--- config.mk ---
export PLATFORM = ihp-sg13g2
export DESIGN_NAME = regfile_wb_arbiter
export DESIGN_NICKNAME = d
export VERILOG_FILES = /design/src/rtl/regfile_pkg.sv /design/src/rtl/regfile_scoreboard.sv /design/src/rtl/regfile_wb_arbiter.sv
export SDC_FILE = /design/constraint.sdc
export NUM_CORES = 1
export LEC_CHECK = 0
export BUFFER_PORTS_ARGS = -buffer_cell sg13g2_buf_2
export CAP_MARGIN = 20
export CORE_MARGIN = 20
export CORE_UTILIZATION = 43
export CTS_CLUSTER_DIAMETER = 30
export CTS_CLUSTER_SIZE = 6
export DETAILED_ROUTE_END_ITERATION = 10
export PLACE_DENSITY_LB_ADDON = 0.2
export SYNTH_ARGS = -nofsm -noshare
export SYNTH_HDL_FRONTEND = slang
export SYNTH_SLANG_ARGS = --single-unit
--- constraint.sdc ---
create_clock -name clk -period 1.2 [get_ports clk]
set_input_delay 0.24 -clock clk [delete_from_list [all_inputs] [get_ports clk]]
set_output_delay 0.24 -clock clk [all_outputs]
set_load 0.01 [all_outputs]
--- src/rtl/regfile_pkg.sv ---
// Shared register-file types for the writeback path.
//   REG_AW / REG_DW / NUM_REGS : register file geometry
//   reg_addr_t / reg_data_t    : address and data words
//   wb_req_t                   : one writeback request {rd, data}
//   wb_src_e                   : which writeback source owns the write port
package regfile_pkg;
  localparam int REG_AW   = 4;
  localparam int REG_DW   = 16;
  localparam int NUM_REGS = 1 << REG_AW;

  typedef logic [REG_AW-1:0] reg_addr_t;
  typedef logic [REG_DW-1:0] reg_data_t;

  typedef struct packed {
    reg_addr_t rd;
    reg_data_t data;
  } wb_req_t;

  typedef enum logic [1:0] {WB_NONE, WB_ALU, WB_LSU} wb_src_e;
endpackage

--- src/rtl/regfile_scoreboard.sv ---
// Pending-write scoreboard: one bit per register, set at issue, cleared once
// the write has been presented to the register file.
//   set_en/set_rd : mark a destination as outstanding (wins over a clear)
//   clr_en/clr_rd : retire an outstanding destination
//   ra1/ra2       : hazard lookups -> hz1/hz2 (r0 never hazards)
//   chk_rd        : issue check -> chk_ok (free, or r0)
//   pending       : the scoreboard register
module regfile_scoreboard
  import regfile_pkg::*;
(
  input  logic                clk,
  input  logic                rst,
  input  logic                set_en,
  input  reg_addr_t           set_rd,
  input  logic                clr_en,
  input  reg_addr_t           clr_rd,
  input  reg_addr_t           ra1,
  input  reg_addr_t           ra2,
  input  reg_addr_t           chk_rd,
  output logic [NUM_REGS-1:0] pending,
  output logic                hz1,
  output logic                hz2,
  output logic                chk_ok
);
  logic [NUM_REGS-1:0] pending_nxt;

  // Clear first, then set, so a re-issue on the retiring register keeps its bit.
  always_comb begin
    pending_nxt = pending;
    if (clr_en) pending_nxt[clr_rd] = 1'b0;
    if (set_en) pending_nxt[set_rd] = 1'b1;
  end

  always_ff @(posedge clk) begin
    if (rst) pending <= '0;
    else     pending <= pending_nxt;
  end

  assign hz1    = pending[ra1] && (ra1 != '0);
  assign hz2    = pending[ra2] && (ra2 != '0);
  assign chk_ok = !pending[chk_rd] || (chk_rd == '0);
endmodule

--- src/rtl/regfile_wb_arbiter.sv ---
// Shares the register file write port between ALU and LSU writeback, with a
// starvation guard for the ALU, and tracks outstanding destinations.
//   issue_*      : decode issue handshake (blocked on WAW)
//   alu_* / lsu_*: writeback requests, valid/ready handshake
//   ra1/ra2      : decode read addresses -> hz1/hz2 stall flags
//   we3/wa3/wd3  : registered register file write port
//   pending      : scoreboard, for debug/perf
module regfile_wb_arbiter
  import regfile_pkg::*;
#(
  parameter int DW       = REG_DW,
  parameter int AW       = REG_AW,
  parameter int MAX_WAIT = 3
) (
  input  logic                clk,
  input  logic                rst,
  input  logic                issue_valid,
  input  logic [AW-1:0]       issue_rd,
  output logic                issue_ready,
  input  logic                alu_valid,
  input  logic [AW-1:0]       alu_rd,
  input  logic [DW-1:0]       alu_data,
  output logic                alu_ready,
  input  logic                lsu_valid,
  input  logic [AW-1:0]       lsu_rd,
  input  logic [DW-1:0]       lsu_data,
  output logic                lsu_ready,
  input  logic [AW-1:0]       ra1,
  input  logic [AW-1:0]       ra2,
  output logic                hz1,
  output logic                hz2,
  output logic                we3,
  output logic [AW-1:0]       wa3,
  output logic [DW-1:0]       wd3,
  output logic [NUM_REGS-1:0] pending
);
  localparam int WW = $clog2(MAX_WAIT + 1);

  logic [WW-1:0] alu_wait;
  wb_src_e       src;
  logic [AW-1:0] sel_rd;
  logic [DW-1:0] sel_data;
  logic          sb_hz1, sb_hz2, sb_ok;

  // LSU has priority; ALU takes over once it has lost MAX_WAIT times in a row.
  always_comb begin
    src = WB_NONE;
    if (!rst) begin
      if (alu_valid && (!lsu_valid || alu_wait == WW'(MAX_WAIT))) src = WB_ALU;
      else if (lsu_valid)                                          src = WB_LSU;
    end
  end

  assign alu_ready = (src == WB_ALU);
  assign lsu_ready = (src == WB_LSU);

  always_comb begin
    sel_rd   = lsu_rd;
    sel_data = lsu_data;
    if (src == WB_ALU) begin
      sel_rd   = alu_rd;
      sel_data = alu_data;
    end
  end

  always_ff @(posedge clk) begin
    if (rst) begin
      alu_wait <= '0;
      we3      <= 1'b0;
      wa3      <= '0;
      wd3      <= '0;
    end else begin
      if (!alu_valid || src == WB_ALU)    alu_wait <= '0;
      else if (alu_wait != WW'(MAX_WAIT)) alu_wait <= alu_wait + WW'(1);
      // r0 writes complete the handshake but never strobe the file.
      we3 <= (src != WB_NONE) && (sel_rd != '0);
      if (src != WB_NONE) begin
        wa3 <= sel_rd;
        wd3 <= sel_data;
      end
    end
  end

  regfile_scoreboard u_sb (
    .clk    (clk),
    .rst    (rst),
    .set_en (issue_valid && issue_ready && (issue_rd != '0)),
    .set_rd (issue_rd),
    .clr_en (we3),
    .clr_rd (wa3),
    .ra1    (ra1),
    .ra2    (ra2),
    .chk_rd (issue_rd),
    .pending(pending),
    .hz1    (sb_hz1),
    .hz2    (sb_hz2),
    .chk_ok (sb_ok)
  );

  assign issue_ready = !rst && sb_ok;
  assign hz1         = !rst && sb_hz1;
  assign hz2         = !rst && sb_hz2;
endmodule

==> results of run 1 <==
[worst paths after layout]
kind	to	slack, ns	cells after the start	startpoint
hold / removal	we3$_SDFF_PP0_	0.18	2	rst
hold reg to reg	u_sb.pending[0]$_SDFF_PP0_	0.28	2	u_sb.pending[0]$_SDFF_PP0_
setup / recovery	issue_ready	-0.06	7	issue_rd[0]
setup reg to reg	we3$_SDFF_PP0_	0.17	5	alu_wait[0]$_SDFFE_PP0P_
[power by group]
| group | internal (mW) | switching (mW) |
|---|---|---|
| clock network | 0.277 | 0.284 |
| logic | 0.220 | 0.204 |
| registers | 1.83 | 0.0310 |
[area by class of cell]
| cell class | instances | share of cell area |
|---|---|---|
| multi-input combinational | 185 | 0.371 |
| clock buffer | 9 | 0.0213 |
| inverter | 55 | 0.0487 |
| tie | 39 | 0.0461 |
| timing repair buffer | 140 | 0.199 |
| clock inverter | 1 | 0.000886 |
| sequential | 39 | 0.313 |
[registers in the layout, summed over array words and instances (netlist names)]
signal / flops
alu_wait: 2
wa3: 4
u_sb.pending: 16
wd3: 16
we3: 1
[timing repair]
action / 4_1_cts / 5_1_grt
endpoints found under the setup margin: 3 / 3
pin swaps: 1 / 0
endpoints found under the hold margin: 0 / 0
setup buffers: 11 / 1
resized for setup: 9 / 0
[logic make-up after synthesis]
logic type             synth area share
multiplexers                      0.199
buffers and inverters             0.119
AND/OR/NAND/NOR                   0.116
other                           0.00153
flip-flops                        0.402
XOR/XNOR                        0.00305
AO/OA/AOI/OAI                     0.160
[through the flow]
stage | instance area, µm² | setup slack (ns)
after floorplan | 5030 | 0.116
after global placement | 5900 | -0.0151
after detailed placement | 5900 | -0.0440
after CTS | 6140 | -0.0632
after global routing | 6150 | -0.130
final | 6150 | -0.0589
[cell usage in the layout, fill, tap and decap left out]
master / count
a21o_1: 1
nor2b_1: 13
buf_4: 9
tiehi: 39
dfrbpq_1: 31
mux4_1: 7
nor3_1: 5
mux2_2: 4
nand3_1: 3
a21oi_1: 22
nand3b_1: 4
nor2_1: 9
buf_8: 1
buf_2: 105
nor4_1: 4
mux2_1: 33
nand2b_1: 8
a21oi_2: 6
inv_1: 56
nand2_1: 9
a22oi_1: 3
and3_1: 1
or2_1: 2
o21ai_1: 48
dfrbpq_2: 8
xnor2_1: 1
buf_1: 34
nor3_2: 2
[layer usage]
layer | global-route usage | share of wire | vias to the layer above | wire [µm]
Metal1 | - | - | 1341 | -
Metal2 | 0.174 | 0.51 | 1042 | 5640
Metal3 | 0.115 | 0.45 | 52 | 4930
Metal4 | 0 | 0.035 | 0 | 385
Metal5 | 0 | 0 | - | 0
==> flow_metrics.tcl, run 1 <==
set metrics [dict create \
    status "finished, violations left" \
    violations "setup timing" \
    synth_most_common_cell "inv_1" \
    dp_cells 446 \
    worstSetupStartpointType "primary input" \
    synth_area_mm2 0.00476 \
    stdcell_count 468 \
    p_per_area_mw_per_mm2 464 \
    fanout_violations 0 \
    skew_ns 0.00525 \
    overflow 0 \
    htree_levels 3 \
    synth.area.top_cells "dfrbpq_1, mux2_1, o21ai_1" \
    dieWidth_um 145 \
    final_nets 526 \
    area.sequential_mm2 0.00193 \
    crit_path_cell_trace "buf_2 -> buf_2 -> mux2_2 -> a22oi_1 -> a21oi_1 -> a21oi_2 -> buf_2" \
    postLayoutSetupSlackWorst_ns -0.0589 \
    route.final.wire_length_mm 11.0 \
    post_drt_wl_per_cell_um 23.4 \
    fmax_ghz 0.794 \
    hold_ws_ns 0.184 \
    cp_num_buf_inv 3 \
    cts_buffers 9 \
    post-synth-top-area-fraction 0.402 \
    drive_above_1_share 0.288 \
    nWellTaps 0 \
    root_buffer "buf_4" \
    synthTopCellsByCount "inv_1, o21ai_1, dfrbpq_1, mux2_1, a21oi_1" \
    ir_drop_uv 5430 \
    grt_pass1_wl_mm 16.5 \
    slew_headroom 0.893 \
    n_antenna_cell 0 \
    period_needed_ns 1.26 \
    crit_slowest_cell "mux2_2" \
    io_pins 99 \
    gp_congestion 0.592 \
    crit_top_cell "buf_2" \
    crit_required_ns 0.96 \
    start_util 0.445 \
    fin_crit_sh 1.05 \
    grt_use_total 0.0704 \
    end_kind "primary output" \
    grt_pass1_vias 2469 \
    dieArea_mm2 0.0211 \
    synth_top_area_cell "dfrbpq_1" \
    hp-class "in2reg" \
    num_vias 2435 \
    fillers 614 \
    grt_max_degree 9 \
    cp_max_fo 7 \
    cts.path.max_buffers 2 \
    area_delta_synth_final_pct 29.2 \
    yosysWarnings 1 \
    cts_hold_buffers 0 \
    ant_nets 0 \
    cpPeakStageDelay_ns 0.18 \
    insertion_delay_ns 0.22 \
    multi_input_area_mm2 0.00228 \
    coreArea_mm2 0.0107 \
    finalSetupViolCount 3 \
    port_buffers 98 \
    die_y_um 145 \
    synth-seq-area-share 0.402 \
    via_per_inst 5.20 \
    path_class "in2out" \
    std_cell_rows 27 \
    synth_ff_type "dfrbpq_1" \
    cts.sinks 39 \
    cap_violations 0 \
    ys_seq_elements 39 \
    crit_family "buffers and inverters" \
    dp_hpwl_mm 8.92 \
    synth_cells 296 \
    worst_pin_slew_ns 0.268 \
    worst_ep_arrival_time_ns 1.02 \
    cts_tree "built" \
    final_core_util 0.575 \
    rsz0062_at_grt "yes" \
    drcViolationCount 0 \
    finalPower_mw 2.85 \
    finalSetupTns_ns -0.163 \
    slew_viol_final 0 \
    synthDistinctLibCells 28 \
    dr.first_iter.drc_count 106 \
    hold_viol 0 \
    firstDrtPassIters 4 \
    syn_avg_cell_area_um2 16.1 \
    antenna_found_initial 0 \
    power_leakage_nw 313 \
    path_clk_slew_ns 0.04 \
]
No activity file was read; power rests on OpenSTA's default activity.
==> inputs of run 2 (changes only) <==
- REMOVE_ABC_BUFFERS: not set -> 1
- SKIP_CTS_REPAIR_TIMING: not set -> 1
==> flow_metrics.tcl, run 2 (synthesized netlist as in run 1, its figures left out) <==
set metrics [dict create \
    period_needed_ns 1.27 \
    area_delta_synth_final_pct 28.8 \
    hold_viol 0 \
    power_leakage_nw 309 \
    fmax_ghz 0.789 \
    dp_cells 449 \
    via_per_inst 5.21 \
    holdPathEnd "we3$_SDFF_PP0_" \
    dieWidth_um 145 \
    rr_endpoint "wd3[0]$_SDFFE_PP0P_" \
    nWellTaps 0 \
    drive_above_1_share 0.292 \
    start_util 0.445 \
    coreArea_mm2 0.0107 \
    cap_violations 0 \
    p_per_area_mw_per_mm2 466 \
    skew_ns 0.00295 \
    antenna_found_initial 0 \
    slew_viol_final 0 \
    rsz0062_at_grt "yes" \
    power.internal_mw 2.33 \
    worst_pin_slew_ns 0.248 \
    status "finished, violations left" \
    holdPathStages 2 \
    dpl_cell_area_mm2 0.00593 \
    power.switching_uw 519 \
    path_class "reg2out" \
    crit_required_ns 0.96 \
    path_clk_slew_ns 0.04 \
    route.final.wire_length_mm 11.0 \
    violations "setup timing" \
    hp-start "rst" \
    hp-class "in2reg" \
    slew_headroom 0.901 \
    finalPower_mw 2.85 \
    reg2reg_slack_ns 0.14 \
    reg.largest.list "u_sb.pending: 16 flops, wd3: 16 flops, wa3: 4 flops" \
    io_pins 99 \
    firstDrtPassIters 4 \
    clock_power_share 0.195 \
    comb_power_share 0.151 \
    dieArea_mm2 0.0211 \
    htree_levels 3 \
    worstReg2RegStart "alu_wait[1]$_SDFFE_PP0P_" \
    insertion_delay_ns 0.22 \
    wl_metal4_um 117 \
    ant_nets 0 \
    gp_congestion 0.593 \
    postLayoutSetupSlackWorst_ns -0.0667 \
    n_antenna_cell 0 \
    ir_drop_uv 4570 \
    ff2ff_path_depth 6 \
    wl_metal3_mm 5.05 \
    worstSetupStartpointType "register" \
    final_common_cell "buf_2" \
    port_buffers 98 \
    grt_use_total 0.0710 \
    finalSetupViolCount 3 \
    cts.sinks 39 \
    overflow 0 \
    post_drt_wl_per_cell_um 23.7 \
    worst_ep_arrival_time_ns 1.03 \
    end_kind "primary output" \
    final_cell_mix "buf_2, inv_1, o21ai_1" \
    seqPwrFrac 0.654 \
    die_y_um 145 \
    root_buffer "buf_4" \
    fin_crit_sh 1.06 \
    std_cell_rows 27 \
    final_nets 521 \
    cts.path.max_buffers 2 \
    num_vias 2411 \
    grt_pass1_wl_mm 16.7 \
    fanout_violations 0 \
    stdcell_area_mm2 0.00612 \
    stdcell_count 463 \
    drcViolationCount 0 \
    drt-metal2-wl_mm 5.78 \
    final_core_util 0.573 \
    cts_tree "built" \
    dp_hpwl_mm 9.16 \
    grt_max_degree 9 \
    cp_max_fo 6 \
    cts_buffers 9 \
    grt_pass1_vias 2573 \
    switching_share 0.182 \
    dr.first_iter.drc_count 91 \
]
-- run 2: cell types whose count changed in the layout (fill, tap and decap cells not counted), sizes merged --
cell / previous run / this run
buf: 149 / 144
-- run 2: area by class of cell --
type / instances / area, µm²
fill: 625 / 4560
multi-input combinational: 185 / 2280
sequential: 39 / 1930
timing repair buffer: 135 / 1200
inverter: 55 / 299
tie: 39 / 283
clock buffer: 9 / 131
clock inverter: 1 / 5.44
-- run 2: how the worst max path moves through the flow --
| stage | from | end | slack [ns] | cells past startpoint |
|---|---|---|---|---|
| global placement | issue_rd[0] | issue_ready | -0.02 | 6 |
| detailed placement | issue_rd[0] | issue_ready | -0.05 | 7 |
| finish | u_sb.pending[10]$_SDFF_PP0_ | issue_ready | -0.07 | 5 |
| CTS | u_sb.pending[9]$_SDFF_PP0_ | issue_ready | -0.13 | 5 |
| global route | u_sb.pending[9]$_SDFF_PP0_ | hz1 | -0.14 | 5 |
| floorplan | lsu_valid | wa3[0]$_SDFFE_PP0P_ | -0.33 | 4 |
-- run 2: routing by layer --
layer / up-vias / share of wire / track usage
Metal5: - / 0 / 0
Metal4: 0 / 0.011 / 0
Metal3: 25 / 0.46 / 0.120
Metal2: 1057 / 0.53 / 0.169
Metal1: 1329 / - / -
-- run 2: power groups by stage --
stage,Clock (mW),Combinational [mW],Sequential [mW]
floorplan,0,0.204,1.89
global placement,0,0.413,1.88
detailed placement,0,0.422,1.88
CTS,0.579,0.423,1.86
global route,0.629,0.469,1.87
finish,0.555,0.430,1.87
-- run 2: worst max-delay path, stage by stage (launching register included) --
cell and delay [ns]:
dfrbpq_2 0.22, mux2_2 0.14, mux4_1 0.18, nand2b_1 0.10, a21oi_2 0.07, buf_2 0.10
-- run 2: metrics by stage --
step | setup slack [ns] | setup TNS [ns] | hold slack [ns]
after global routing | -0.139 | -0.411 | 0.183
after floorplan | -0.331 | -6.24 | 0.267
after detailed placement | -0.0484 | -0.0484 | 0.271
after CTS | -0.133 | -0.363 | 0.184
final | -0.0667 | -0.180 | 0.202
after global placement | -0.0181 | -0.0181 | 0.264
==> inputs of run 3 (changes only) <==
- TNS_END_PERCENT: not set -> 10
==> flow_metrics.tcl, run 3 (synthesized netlist as in run 1, its figures left out) <==
set metrics [dict create \
    hp-class "in2reg" \
    clock_power_share 0.195 \
    holdPathEnd "we3$_SDFF_PP0_" \
    std_cell_rows 27 \
    violations "setup timing" \
    comb_power_share 0.150 \
    final_common_cell "buf_2" \
    nWellTaps 0 \
    ff2ff_path_depth 5 \
    path_class "reg2out" \
    grt_pass1_wl_mm 16.7 \
    dieWidth_um 145 \
    drive_above_1_share 0.296 \
    fin_crit_sh 1.06 \
    final_cell_mix "buf_2, inv_1, o21ai_1" \
    power.internal_mw 2.33 \
    area_delta_synth_final_pct 28.2 \
    wl_metal4_um 172 \
    fillers 627 \
    n_antenna_cell 0 \
    cp_max_fo 6 \
    post_drt_wl_per_cell_um 23.7 \
    crit_required_ns 0.96 \
    dpl_cell_area_mm2 0.00593 \
    drt-metal2-wl_mm 5.63 \
    dp_hpwl_mm 9.16 \
    end_kind "primary output" \
    ir_drop_uv 4570 \
    power.switching_uw 520 \
    rr_endpoint "u_sb.pending[8]$_SDFF_PP0_" \
    stdcell_area_mm2 0.00610 \
    path_clk_slew_ns 0.04 \
    dieArea_mm2 0.0211 \
    seqPwrFrac 0.655 \
    period_needed_ns 1.27 \
    finalSetupViolCount 3 \
    switching_share 0.182 \
    slew_headroom 0.905 \
    htree_levels 3 \
    crit_path_cell_trace "mux2_2 -> mux4_1 -> nand2b_1 -> a21oi_2 -> buf_2" \
    start_util 0.445 \
    hold_viol 0 \
    final_core_util 0.571 \
    wl_metal3_mm 5.06 \
    via_per_inst 5.23 \
    ant_nets 0 \
    crit_slowest_cell "dfrbpq_2" \
    hold_ws_ns 0.197 \
    die_y_um 145 \
    hp-start "rst" \
    slew_viol_final 0 \
    io_pins 99 \
    route.final.wire_length_mm 10.9 \
    overflow 0 \
    cts_buffers 9 \
    cts_tree "built" \
    port_buffers 98 \
    num_vias 2400 \
    fanout_violations 0 \
    power_leakage_nw 311 \
    worstReg2RegStart "u_sb.pending[8]$_SDFF_PP0_" \
    coreArea_mm2 0.0107 \
    root_buffer "buf_4" \
    insertion_delay_ns 0.22 \
    firstDrtPassIters 4 \
    final_nets 517 \
    gp_congestion 0.593 \
    rsz0062_at_grt "yes" \
    cap_violations 0 \
    reg2reg_slack_ns 0.18 \
    worstSetupStartpointType "register" \
    grt_pass1_vias 2573 \
    cts.path.max_buffers 2 \
    drcViolationCount 0 \
    status "finished, violations left" \
    post-place-ws_ns -0.0484 \
    holdPathStages 2 \
    dr.first_iter.drc_count 103 \
    postLayoutSetupSlackWorst_ns -0.0688 \
    fmax_ghz 0.788 \
    cts.sinks 39 \
    grt_max_degree 9 \
    skew_ns 0.00287 \
    grt_use_total 0.0710 \
    worst_ep_arrival_time_ns 1.03 \
    antenna_found_initial 0 \
    reg.largest.list "u_sb.pending: 16 flops, wd3: 16 flops, wa3: 4 flops" \
    worst_pin_slew_ns 0.239 \
    cpPeakStageDelay_ns 0.22 \
    p_per_area_mw_per_mm2 467 \
]
-- run 3: cell types whose count changed in the layout (fill, tap and decap cells not counted), sizes merged --
cell / change
buf: -4
-- run 3: critical path, delay by kind of cell, from the launching register on --
kind,cells,cell delay (ns)
compound gates,1,0.06
buf+inv,1,0.10
flops,1,0.22
mux,2,0.32
simple gates,1,0.10
-- run 3: worst max-delay path by stage --
stage                           startpoint             endpoint  slack [ns]  cells past startpoint
6_report       u_sb.pending[10]$_SDFF_PP0_          issue_ready       -0.07                      5
2_1_floorplan                    lsu_valid  wa3[0]$_SDFFE_PP0P_       -0.33                      4
3_3_place_gp                   issue_rd[0]          issue_ready       -0.02                      6
5_1_grt         u_sb.pending[9]$_SDFF_PP0_                  hz1       -0.14                      5
3_5_place_dp                   issue_rd[0]          issue_ready       -0.05                      7
4_1_cts         u_sb.pending[9]$_SDFF_PP0_          issue_ready       -0.13                      5
-- run 3: layout make-up --
| cell class | instances | area [µm²] | share of cell area |
|---|---|---|---|
| inverters | 55 | 299 | 0.0491 |
| clock buffers | 9 | 131 | 0.0214 |
| repair buffers | 131 | 1170 | 0.192 |
| flip-flops and latches | 39 | 1930 | 0.316 |
| multi-input cells | 185 | 2280 | 0.375 |
| clock inverters | 1 | 5.44 | 0.000893 |
| tie cells | 39 | 283 | 0.0464 |
-- run 3: power by group through the flow --
stage	clock network [mW]	logic [mW]	registers (mW)
after floorplan	0	0.204	1.89
final	0.557	0.427	1.87
after CTS	0.579	0.423	1.86
after global placement	0	0.413	1.88
after detailed placement	0	0.422	1.88
after global routing	0.629	0.467	1.87
-- run 3: metal layers --
| metal | vias to the layer above | track usage | share of wire |
|---|---|---|---|
| Metal5 | - | 0 | 0 |
| Metal4 | 0 | 0 | 0.016 |
| Metal3 | 30 | 0.120 | 0.47 |
| Metal2 | 1049 | 0.169 | 0.52 |
| Metal1 | 1321 | - | - |
-- run 3: through the flow --
stage          total power, mW  setup TNS (ns)  cells
5_1_grt                   2.97          -0.412    459
3_3_place_gp              2.29         -0.0181    449
2_1_floorplan             2.09           -6.24    318
4_1_cts                   2.87          -0.363    459
3_5_place_dp              2.31         -0.0484    449
6_report                  2.85          -0.188    459
